===== src/rtl/fb_pkg.sv =====
// Frame-buffer geometry shared by the pixel writer and the display read stage,
// plus the writer FSM state encoding.
package fb_pkg;

  localparam int FB_W             = 128;
  localparam int FB_H             = 128;
  localparam int FB_BYTES_PER_ROW = 16;
  localparam int FB_BYTES         = 2048;
  localparam int FB_ADDR_W        = 11;

  typedef enum logic [2:0] {
    ST_IDLE = 3'd0,
    ST_RD   = 3'd1,
    ST_CAP  = 3'd2,
    ST_WR   = 3'd3,
    ST_CLR  = 3'd4
  } fb_state_e;

  // Clear value expands to a whole byte of lit or dark pixels.
  function automatic logic [7:0] fill_byte(input logic fill);
    return fill ? 8'hFF : 8'h00;
  endfunction

endpackage


===== src/rtl/fb_addr_map.sv =====
// Pixel coordinate to frame-RAM byte address / bit index mapping.
// Eight pixels per byte, bit 0 is the leftmost pixel, 16 bytes per row.
module fb_addr_map
  import fb_pkg::*;
(
  input  logic [6:0]           x,
  input  logic [6:0]           y,
  output logic [FB_ADDR_W-1:0] addr,
  output logic [2:0]           bit_idx
);

  // addr = y*16 + x/8 is a plain concatenation because the row is 16 bytes.
  assign addr    = {y, x[6:3]};
  assign bit_idx = x[2:0];

endmodule


===== src/rtl/fb_pixel_writer.sv =====
// Single-pixel read-modify-write and full-screen clear into a 1bpp frame RAM
// over a registered port B (one-cycle read latency).
//
// Handshake: a pixel transfers on a rising edge where pix_valid && pix_ready.
// pix_ready is high only in IDLE with no clear being requested that cycle, so
// a clear always wins over a simultaneous pixel. Nothing is queued while busy.
module fb_pixel_writer
  import fb_pkg::*;
(
  input  logic                 clk,
  input  logic                 rst,
  input  logic                 pix_valid,
  output logic                 pix_ready,
  input  logic [6:0]           pix_x,
  input  logic [6:0]           pix_y,
  input  logic                 pix_on,
  input  logic                 clr_req,
  input  logic                 clr_fill,
  output logic                 busy,
  output logic                 clr_done,
  output logic [FB_ADDR_W-1:0] b_addr,
  output logic [7:0]           b_wdata,
  output logic                 b_we,
  input  logic [7:0]           b_rdata,
  output fb_state_e            dbg_state
);

  fb_state_e            state_q, state_d;
  logic [6:0]           x_q, x_d;
  logic [6:0]           y_q, y_d;
  logic                 on_q, on_d;
  logic [FB_ADDR_W-1:0] b_addr_q, b_addr_d;
  logic [7:0]           b_wdata_q, b_wdata_d;
  logic                 b_we_q, b_we_d;
  logic                 clr_done_q, clr_done_d;

  logic [6:0]           map_x, map_y;
  logic [FB_ADDR_W-1:0] map_addr;
  logic [2:0]           map_bit;

  // In IDLE the mapper sees the incoming pixel (to issue the read address);
  // afterwards it sees the latched pixel (to pick the bit to replace).
  always_comb begin
    map_x = (state_q == ST_IDLE) ? pix_x : x_q;
    map_y = (state_q == ST_IDLE) ? pix_y : y_q;
  end

  fb_addr_map u_map (
    .x       (map_x),
    .y       (map_y),
    .addr    (map_addr),
    .bit_idx (map_bit)
  );

  // Next-state and registered-output logic for the writer FSM.
  always_comb begin
    state_d    = state_q;
    x_d        = x_q;
    y_d        = y_q;
    on_d       = on_q;
    b_addr_d   = b_addr_q;
    b_wdata_d  = b_wdata_q;
    b_we_d     = 1'b0;
    clr_done_d = 1'b0;
    unique case (state_q)
      ST_IDLE: begin
        if (clr_req) begin
          b_addr_d  = '0;
          b_wdata_d = fill_byte(clr_fill);
          b_we_d    = 1'b1;
          state_d   = ST_CLR;
        end else if (pix_valid) begin
          x_d      = pix_x;
          y_d      = pix_y;
          on_d     = pix_on;
          b_addr_d = map_addr;
          state_d  = ST_RD;
        end
      end
      // Address was presented at the edge entering RD; data appears in CAP.
      ST_RD: state_d = ST_CAP;
      ST_CAP: begin
        b_wdata_d          = b_rdata;
        b_wdata_d[map_bit] = on_q;
        b_we_d             = 1'b1;
        state_d            = ST_WR;
      end
      // The RAM commits at the edge leaving WR, so a following pixel's read
      // always sees this write without any forwarding.
      ST_WR: state_d = ST_IDLE;
      ST_CLR: begin
        if (b_addr_q == FB_ADDR_W'(FB_BYTES - 1)) begin
          clr_done_d = 1'b1;
          state_d    = ST_IDLE;
        end else begin
          b_addr_d = b_addr_q + 1'b1;
          b_we_d   = 1'b1;
        end
      end
      default: state_d = ST_IDLE;
    endcase
  end

  // State and output registers; reset aborts any operation immediately.
  always_ff @(posedge clk) begin
    if (rst) begin
      state_q    <= ST_IDLE;
      x_q        <= '0;
      y_q        <= '0;
      on_q       <= 1'b0;
      b_addr_q   <= '0;
      b_wdata_q  <= '0;
      b_we_q     <= 1'b0;
      clr_done_q <= 1'b0;
    end else begin
      state_q    <= state_d;
      x_q        <= x_d;
      y_q        <= y_d;
      on_q       <= on_d;
      b_addr_q   <= b_addr_d;
      b_wdata_q  <= b_wdata_d;
      b_we_q     <= b_we_d;
      clr_done_q <= clr_done_d;
    end
  end

  assign pix_ready = (state_q == ST_IDLE) && !clr_req;
  assign busy      = (state_q != ST_IDLE);
  assign clr_done  = clr_done_q;
  assign b_addr    = b_addr_q;
  assign b_wdata   = b_wdata_q;
  assign b_we      = b_we_q;
  assign dbg_state = state_q;

endmodule


===== config.mk =====
export PLATFORM = ihp-sg13g2
export DESIGN_NAME = fb_pixel_writer
export DESIGN_NICKNAME = d
export VERILOG_FILES = /design/src/rtl/fb_pkg.sv /design/src/rtl/fb_addr_map.sv /design/src/rtl/fb_pixel_writer.sv
export SDC_FILE = /design/constraint.sdc
export NUM_CORES = 1
export LEC_CHECK = 0
export BUFFER_PORTS_ARGS = -buffer_cell sg13g2_buf_2
export CAP_MARGIN = 20
export CORE_MARGIN = 20
export CORE_UTILIZATION = 55
export DETAILED_ROUTE_END_ITERATION = 10
export PLACE_DENSITY = 0.9
export SLEW_MARGIN = 0
export SYNTH_ARGS = -nofsm -noshare
export SYNTH_HDL_FRONTEND = slang
export SYNTH_HIERARCHICAL = 1
export SYNTH_SLANG_ARGS = --single-unit

===== constraint.sdc =====
create_clock -name clk -period 4.04 [get_ports clk]
set_clock_uncertainty 0.15 [all_clocks]
set_input_delay 0.808 -clock clk [delete_from_list [all_inputs] [get_ports clk]]
set_output_delay 0.808 -clock clk [all_outputs]
set_load 0.03 [all_outputs]

Yosys cells after proc, flatten, opt, wreduce, memory -nomap -nowiden
Index checks and enable logic that the tools add are counted.
{ "classes": {"reduce_logical": 12, "n_lt_le_gt_ge": 2, "n_addsub": 1, "bitwise_logic": 2, "mux": 19, "n_eq_ne": 8} }
{ "op_table": {"columns": ["op", "n"], "rows": [
  ["11-bit two-way mux", 3],
  ["11-bit case mux with 2 select lines", 1],
  ["8-bit two-way mux", 2],
  ["8-bit case mux with 2 select lines", 1],
  ["3-bit case mux with 4 select lines", 1],
  ["11-bit by 1-bit adder with 11-bit output (second input constant)", 1],
  ["11-bit equality test (second input constant)", 1],
  ["3-bit two-way mux", 3],
  ["8-bit bitwise mux", 1],
  ["7-bit two-way mux", 1],
  ["2-bit inequality test (second input constant)", 3],
  ["3-bit AND reduction", 2],
  ["3-bit by 4-bit < comparator with 1-bit output (second input constant)", 1],
  ["1-bit two-way mux", 4],
  ["2-bit AND reduction", 2],
  ["2-bit nonzero test", 2],
  ["1-bit demux with 3-bit select", 1],
  ["3-bit by 1-bit equality test with 1-bit output (second input constant)", 1],
  ["3-bit by 2-bit equality test with 1-bit output (second input constant)", 1],
  ["3-bit equality test (second input constant)", 1],
  ["3-bit by 1-bit greater-or-equal comparator with 1-bit output (second input constant)", 1],
  ["3-bit logical NOT", 1],
  ["3-bit inequality test (second input constant)", 1],
  ["1-bit case mux with 3 select lines", 1],
  ["5 further kinds", 7]
]} }
{ "totals": {"out_inout_bits": 26, "regBits": 32, "word_cells": 51} }

Depth between registers and ports, before layout
Gate-level depths: netlist (run 1).
{ "logic_depth": {"depth_word": 8, "depth_mapped": 9, "ltp_nobuf": 7} }

Modules after synthesis
Netlist (run 1), hierarchy kept.
{ "by_module_without_submodules": {"columns": ["module", "seq_area_each_um2", "instances", "area_per_inst_um2", "cells_per_inst"], "rows": [
  ["fb_pixel_writer", 1910.6, 1, 4185.6, 257],
  ["fb_addr_map", 0.0, 1, 101.6, 14]
]} }

Worst setup path before layout (run 1)
No wires, ideal clock.
{ "synth_path": {"path_type": "register to output", "from": "register state_q[0] (netlist: dbg_state[0])", "to": "output port busy", "arrival_ps": 1027, "n_path_buf": 2, "stages_incl_launch_ff": 5, "slack_ps": 2055, "cell_sequence": "dfrbpq_1 > buf_4 > nor3_2 > buf_1 > inv_1"} }
{ "synth_via": {"elab_chain_cells": 1} }
{ "synth_lines": {"columns": ["item", "line_no", "rtl"], "rows": [
  ["start: declaration", "fb_pixel_writer.sv:28", "fb_state_e state_q, state_d;"],
  ["start signal: assignment", "fb_pixel_writer.sv:116", "state_q <= state_d;"],
  ["3-bit nonzero test", "fb_pixel_writer.sv:128", "assign busy = (state_q != ST_IDLE);"],
  ["end: declaration", "fb_pixel_writer.sv:19", "output logic busy,"]
]} }
No other way between the ends.

Worst setup path in the final report (run 1)
{ "layout_path": {"from": "register state_q[1] (netlist: dbg_state[1])", "to": "output port pix_ready"} }
{ "layout_via": {"elab_chain_cells": 2} }
{ "layout_lines": {"columns": ["item", "line_no", "rtl"], "rows": [
  ["3-bit logical NOT", "fb_pixel_writer.sv:127", "assign pix_ready = (state_q == ST_IDLE) && !clr_req;"],
  ["1-bit logical AND", "fb_pixel_writer.sv:127", null],
  ["end: declaration", "fb_pixel_writer.sv:13", "output logic pix_ready,"]
]} }
No other way between the ends.

==> impl_metrics.py, run 1 <==
metrics = {
    "clock_network": {
        "clock_sinks": 39,
        "clk_path_buf_depth": 2,
        "cts_root_buffer": "buf_4",
        "cts_tree": "done",
        "numCtsBuffers": 9,
        "worstSkewPairLatency_ps": 220,
        "cts_resized": 0,
        "cts_hold_buf": 0,
        "htree_levels": 3,
        "cts_setup_buffers": 0,
        "clk_pin_slew_ps": 40,
    },
    "worst_hold_path": {
        "hold_start": "b_wdata[3]",
        "min_path_cells": 2,
        "hold_path_end": "b_wdata[3]",
        "worstHoldPathType": "reg2reg",
    },
    "flow_run": {
        "maxCapViolCount": 0,
    },
    "sta": {
        "slew_headroom_pct": 85.9,
        "hold_ws_ps": 147,
        "min_period_ps": 2110,
        "worstMarginPinSlew_ps": 352,
        "fin_setup_tns_ps": 0,
        "finalHoldViolations": 0,
        "drv_slew": 0,
        "max_freq_mhz": 473,
        "fin_crit_sh_pct": 52.3,
        "grt_setup_unrepaired": "false",
        "finalSetupViolCount": 0,
        "drv_fanout": 0,
    },
    "floorplan": {
        "die_y_um": 128,
        "ios": 54,
        "initial_core_util_pct": 58.7,
        "tap-cell-count": 0,
        "coreArea_um2": 7300,
        "die-area_um2": 16500,
        "fp.dieW_um": 128,
        "rows": 22,
    },
    "worst_setup_path": {
        "required_ps": 3080,
        "worstPathMaxFanout": 8,
        "ff2ff_setup_slack_ps": 2230,
        "reg2reg_from": "dbg_state[1]",
        "cp.arrival_ps": 1150,
        "critical_path_class": "reg2out",
        "end_kind": "output pin",
        "start_kind": "flip-flop",
        "rr_endpoint": "y_q[5]",
        "ff2ff_path_depth": 7,
    },
    "synth": {
        "synthesis.area_um2": 4290,
        "yosys_warnings": 4,
        "synth_top_area_share_pct": 44.6,
        "yosysSeqAreaShare_pct": 44.6,
        "synth_most_common_cell": "dfrbpq_1",
        "syn_area_per_cell_um2": 15.8,
        "synth_commonest_cells": "39 x dfrbpq_1, 37 x nand2_1, 25 x a21oi_1",
        "synth_seq_cells": 39,
        "synth_area_leaders": "dfrbpq_1 45%, mux2_1 9.3%, nand2_1 6.3%",
        "syn_inst": 271,
        "ys_types": 30,
        "synth_ff_type": "dfrbpq_1",
        "synth_top_area_cell": "dfrbpq_1",
    },
    "pwr": {
        "p_per_area_nw_per_um2": 195,
        "leakagePower_nw": 165,
        "peakVddDrop_uv": 1490,
    },
    "routing": {
        "wl_mm": 8.24,
        "vias": 2095,
        "first_pass_iters": 4,
        "wl_per_cell_um": 22.7,
        "antenna_left": 0,
        "avgViaCountPerCell": 5.79,
        "drc": 0,
        "drt_iter0_drc": 103,
    },
    "finish": {
        "post_route_cells_drive_above_1_share_pct": 23.8,
        "fin_util_pct": 69.2,
        "n_antenna_cell": 0,
        "areaGrowthSynthToFinish_pct": 18.0,
        "nNetsFinal": 391,
        "final_cell_area_um2": 5060,
    },
    "global_route": {
        "antenna_found_initial": 0,
        "grt_pass1_vias": 2207,
        "grt_overflow": 0,
        "grt_pass1_wl_mm": 13.1,
        "grt_max_degree": 9,
        "grt_usage_pct": 7.20,
    },
    "placed_design": {
        "globalplace.congestion": 0.496,
        "place_area_um2": 4920,
        "hpwlAfterDp_mm": 6.62,
        "portBuffers": 53,
    },
    "outcome": {
        "outcome": "finished clean",
    },
}
-- power breakdown --
part           total [mW]  switching (mW)  internal (mW)
Sequential          0.585          0.0172          0.568
Clock               0.168          0.0857         0.0823
Combinational       0.231           0.137         0.0944
Total               0.984           0.239          0.745
-- per-layer routing --
layer / vias to the layer above / part of all wire [%] / track usage (%) / routed length [um]
Metal1: 1092 / - / - / -
Metal2: 945 / 54 / 18.6 / 4420
Metal3: 58 / 43 / 10.9 / 3530
Metal4: 0 / 3.5 / 0.290 / 288
Metal5: - / 0 / 0 / 0
-- cells by family (layout without fill, tap and decap cells) --
kind of cell | count (synthesis) | after routing | synth area share [%]
AOI/OAI and AO/OA | 67 | 67 | 16.8
xor gates and xnor gates | 5 | 5 | 1.69
buffers and inverters | 38 | 91 | 7.19
DFF | 39 | 39 | 44.6
muxes | 22 | 22 | 9.31
other | 1 | 39 | 0.169
and+or+nand+nor | 99 | 99 | 20.3
-- cell type report --
class                      count  area, um^2
multi-input combinational    193        2060
timing repair buffer          72         619
fill                         366        2250
sequential                    39        1910
tie                           39         283
inverter                       9        49.0
clock inverter                 1        5.44
clock buffer                   9         131
-- sequential cells by signal, summed over array words and instances, names as in the netlist --
register	flops
x_q	7
on_q	1
y_q	7
b_wdata	8
dbg_state	3
b_addr	11
b_we	1
clr_done	1
-- per-stage QoR --
stage | power (mW) | instances | setup slack, ps
6_report | 0.984 | 362 | 1930
2_1_floorplan | 0.765 | 309 | 2060
3_5_place_dp | 0.821 | 352 | 1930
4_1_cts | 0.986 | 362 | 1920
3_3_place_gp | 0.814 | 352 | 1950
5_1_grt | 1.03 | 362 | 1840
-- cells in the final DEF (no fill, tap or decap), types with 4 or more instances in the layout --
master and n:
a21oi_1 25, o21ai_1 17, nor3_1 10, buf_1 19, inv_1 10, a21oi_2 11
nand2b_1 6, dfrbpq_1 39, tiehi 39, nor2_1 14, mux2_1 22, and2_1 4
buf_4 9, nand2_1 37, a221oi_1 6, nand2_2 11, buf_2 53, a22oi_1 6
nand3b_1 4
-- worst max path at each step --
stage / start / to / cells past startpoint
3_5_place_dp: clr_req / b_addr[0] / 7
2_1_floorplan: dbg_state[0] / busy / 4
6_report: dbg_state[1] / pix_ready / 3
3_3_place_gp: clr_req / pix_ready / 3
5_1_grt: dbg_state[1] / pix_ready / 3
4_1_cts: dbg_state[1] / pix_ready / 3
-- worst max-delay path: stages, from the launching register on --
cell,delay [ps]
dfrbpq_1,240
nor3_2,330
nor2b_2,220
buf_2,140
(Power assumes the default switching activity.)
==> run 2: changes to the inputs <==
- clock period: 4.04 -> 2.2 ns (I/O delays scaled with it)
==> run 2 against run 1 <==
  * Critical path type unchanged
  * Via count down 2.3%
  * Hold slack about the same
  * Clock power up 85%
  * Register-to-register slack worse by 1800 ps
  * Critical endpoint is now busy
  * Flip-flop and latch count unchanged
  * Utilization down 0.099 points
  * Final cell count down 0.28%
  * Combinational power up 83%
  * Global-route usage down 0.13 points
  * Largest cell class unchanged
==> impl_metrics.py, run 2 (same netlist as run 1, synthesis figures left out) <==
metrics = {
    "outcome": {
        "outcome": "finished clean",
    },
    "floorplan": {
        "fp.dieW_um": 128,
        "ios": 54,
        "die_y_um": 128,
        "tap-cell-count": 0,
        "die-area_um2": 16500,
        "initial_core_util_pct": 58.7,
        "rows": 22,
        "coreArea_um2": 7300,
    },
    "clock_network": {
        "htree_levels": 3,
        "cts_hold_buf": 0,
        "clk_pin_slew_ps": 40,
        "clock_sinks": 39,
        "cts_setup_buffers": 0,
        "worstSkewPairLatency_ps": 220,
        "cts_resized": 0,
        "cts_root_buffer": "buf_4",
        "cts_tree": "done",
        "clk_path_buf_depth": 2,
        "numCtsBuffers": 9,
    },
    "worst_hold_path": {
        "worstHoldPathType": "reg2reg",
    },
    "finish": {
        "final_common_cell": "buf_2",
        "areaGrowthSynthToFinish_pct": 17.8,
        "nNetsFinal": 390,
        "fillCellCount": 357,
        "n_antenna_cell": 0,
        "largest_register_ff_count": 11,
        "instances_no_fill": 361,
        "regArea_um2": 1910,
        "fin_util_pct": 69.2,
        "post_route_cells_drive_above_1_share_pct": 23.8,
        "multi_input_area_um2": 2060,
        "final_cell_mix": "53 x buf_2, 39 x dfrbpq_1, 39 x tiehi, 37 x nand2_1, 25 x a21oi_1",
    },
    "sta": {
        "fin_crit_sh_pct": 86.7,
        "finalHoldViolations": 0,
        "max_freq_mhz": 524,
        "drv_fanout": 0,
        "fin_setup_tns_ps": 0,
        "drv_slew": 0,
        "finalSetupViolCount": 0,
        "grt_setup_unrepaired": "false",
        "min_period_ps": 1910,
        "slew_headroom_pct": 90.3,
        "worstMarginPinSlew_ps": 242,
    },
    "worst_setup_path": {
        "end_kind": "output pin",
        "path_cells": "nor3_2 > buf_1 > buf_1 > inv_1 > buf_2",
        "cp.arrival_ps": 1320,
        "start_kind": "flip-flop",
        "crit_top_cell": "buf_1",
        "worstPathMaxFanout": 8,
        "critical_path_class": "reg2out",
        "crit_family": "buffers and inverters",
        "cp_num_buf_inv": 4,
        "cp_slowest_cell": "dfrbpq_1",
        "slowest_delay_ps": 240,
        "required_ps": 1610,
    },
    "global_route": {
        "grt_overflow": 0,
        "antenna_found_initial": 0,
        "grt_max_degree": 9,
        "grt_usage_pct": 7.06,
        "grt_pass1_wl_mm": 12.7,
        "grt_pass1_vias": 2103,
    },
    "pwr": {
        "seq_power_share_pct": 59.5,
        "switching_share_pct": 24.3,
        "combPwrFrac_pct": 23.3,
        "leakagePower_nw": 167,
        "power_switching_mw": 0.439,
        "pwr-share-clk_pct": 17.2,
        "peakVddDrop_uv": 6970,
        "p_int_mw": 1.37,
        "p_per_area_nw_per_um2": 357,
    },
    "routing": {
        "dr.max_layer_used": "Metal4",
        "wl_mm": 8.24,
        "drc": 0,
        "drt_iter0_drc": 102,
        "wl_metal4_um": 200,
        "avgViaCountPerCell": 5.67,
        "antenna_left": 0,
        "wl_per_cell_um": 22.8,
        "vias": 2046,
        "first_pass_iters": 4,
        "route.metal3.wl_mm": 3.58,
        "metal2Wirelength_mm": 4.47,
    },
    "placed_design": {
        "dp_cells": 351,
        "portBuffers": 53,
        "globalplace.congestion": 0.501,
        "hpwlAfterDp_mm": 6.67,
    },
    "flow_run": {
        "maxCapViolCount": 0,
    },
}
run 2: layer usage:
layer | GRT usage, % | vias to the layer above
Metal1 | - | 1091
Metal2 | 18.4 | 914
Metal3 | 10.8 | 41
Metal4 | 0 | 0
Metal5 | 0 | -
run 2: cell type report:
class                           count  area share (%)
Tie cell                           39            5.60
Multi-Input combinational cell    193            40.8
Inverter                            9           0.970
Timing Repair Buffer               71            12.1
Sequential cell                    39            37.8
Clock buffer                        9            2.59
Clock inverter                      1           0.108
run 2: worst reg2reg max path, stage delays in order, from the launching register on:
cell and delay (ps):
dfrbpq_1 240, nor3_2 220, buf_1 220, buf_1 240, mux2_1 180, a22oi_1 70, nand2b_1 90, a221oi_1 170
run 2: metrics by stage:
stage               total power [mW]  hold slack [ps]  setup WS, ps  cell area [um^2]
finish                          1.81              147           292              5050
global route                    1.88              168           190              5050
CTS                             1.81              150           272              5050
detailed placement              1.51              139           476              4920
global placement                1.49              132           551              4920
floorplan                       1.40              127           550              4560
run 2: power by group through the flow:
stage          clock network [mW]  registers (mW)  logic [mW]
3_5_place_dp                    0            1.09       0.419
3_3_place_gp                    0            1.08       0.410
4_1_cts                     0.316            1.07       0.421
2_1_floorplan                   0            1.12       0.282
5_1_grt                     0.342            1.08       0.457
6_report                    0.310            1.07       0.422
run 2: worst paths after layout:
| check | startpoint | cells after the start | slack [ps] | end |
|---|---|---|---|---|
| worst min-delay path | b_wdata[1] | 2 | 150 | b_wdata[1] |
| worst max-delay path | dbg_state[1] | 5 | 290 | busy |
| worst min register to register | b_wdata[1] | 2 | 150 | b_wdata[1] |
| worst max register to register | dbg_state[1] | 7 | 470 | b_addr[7] |
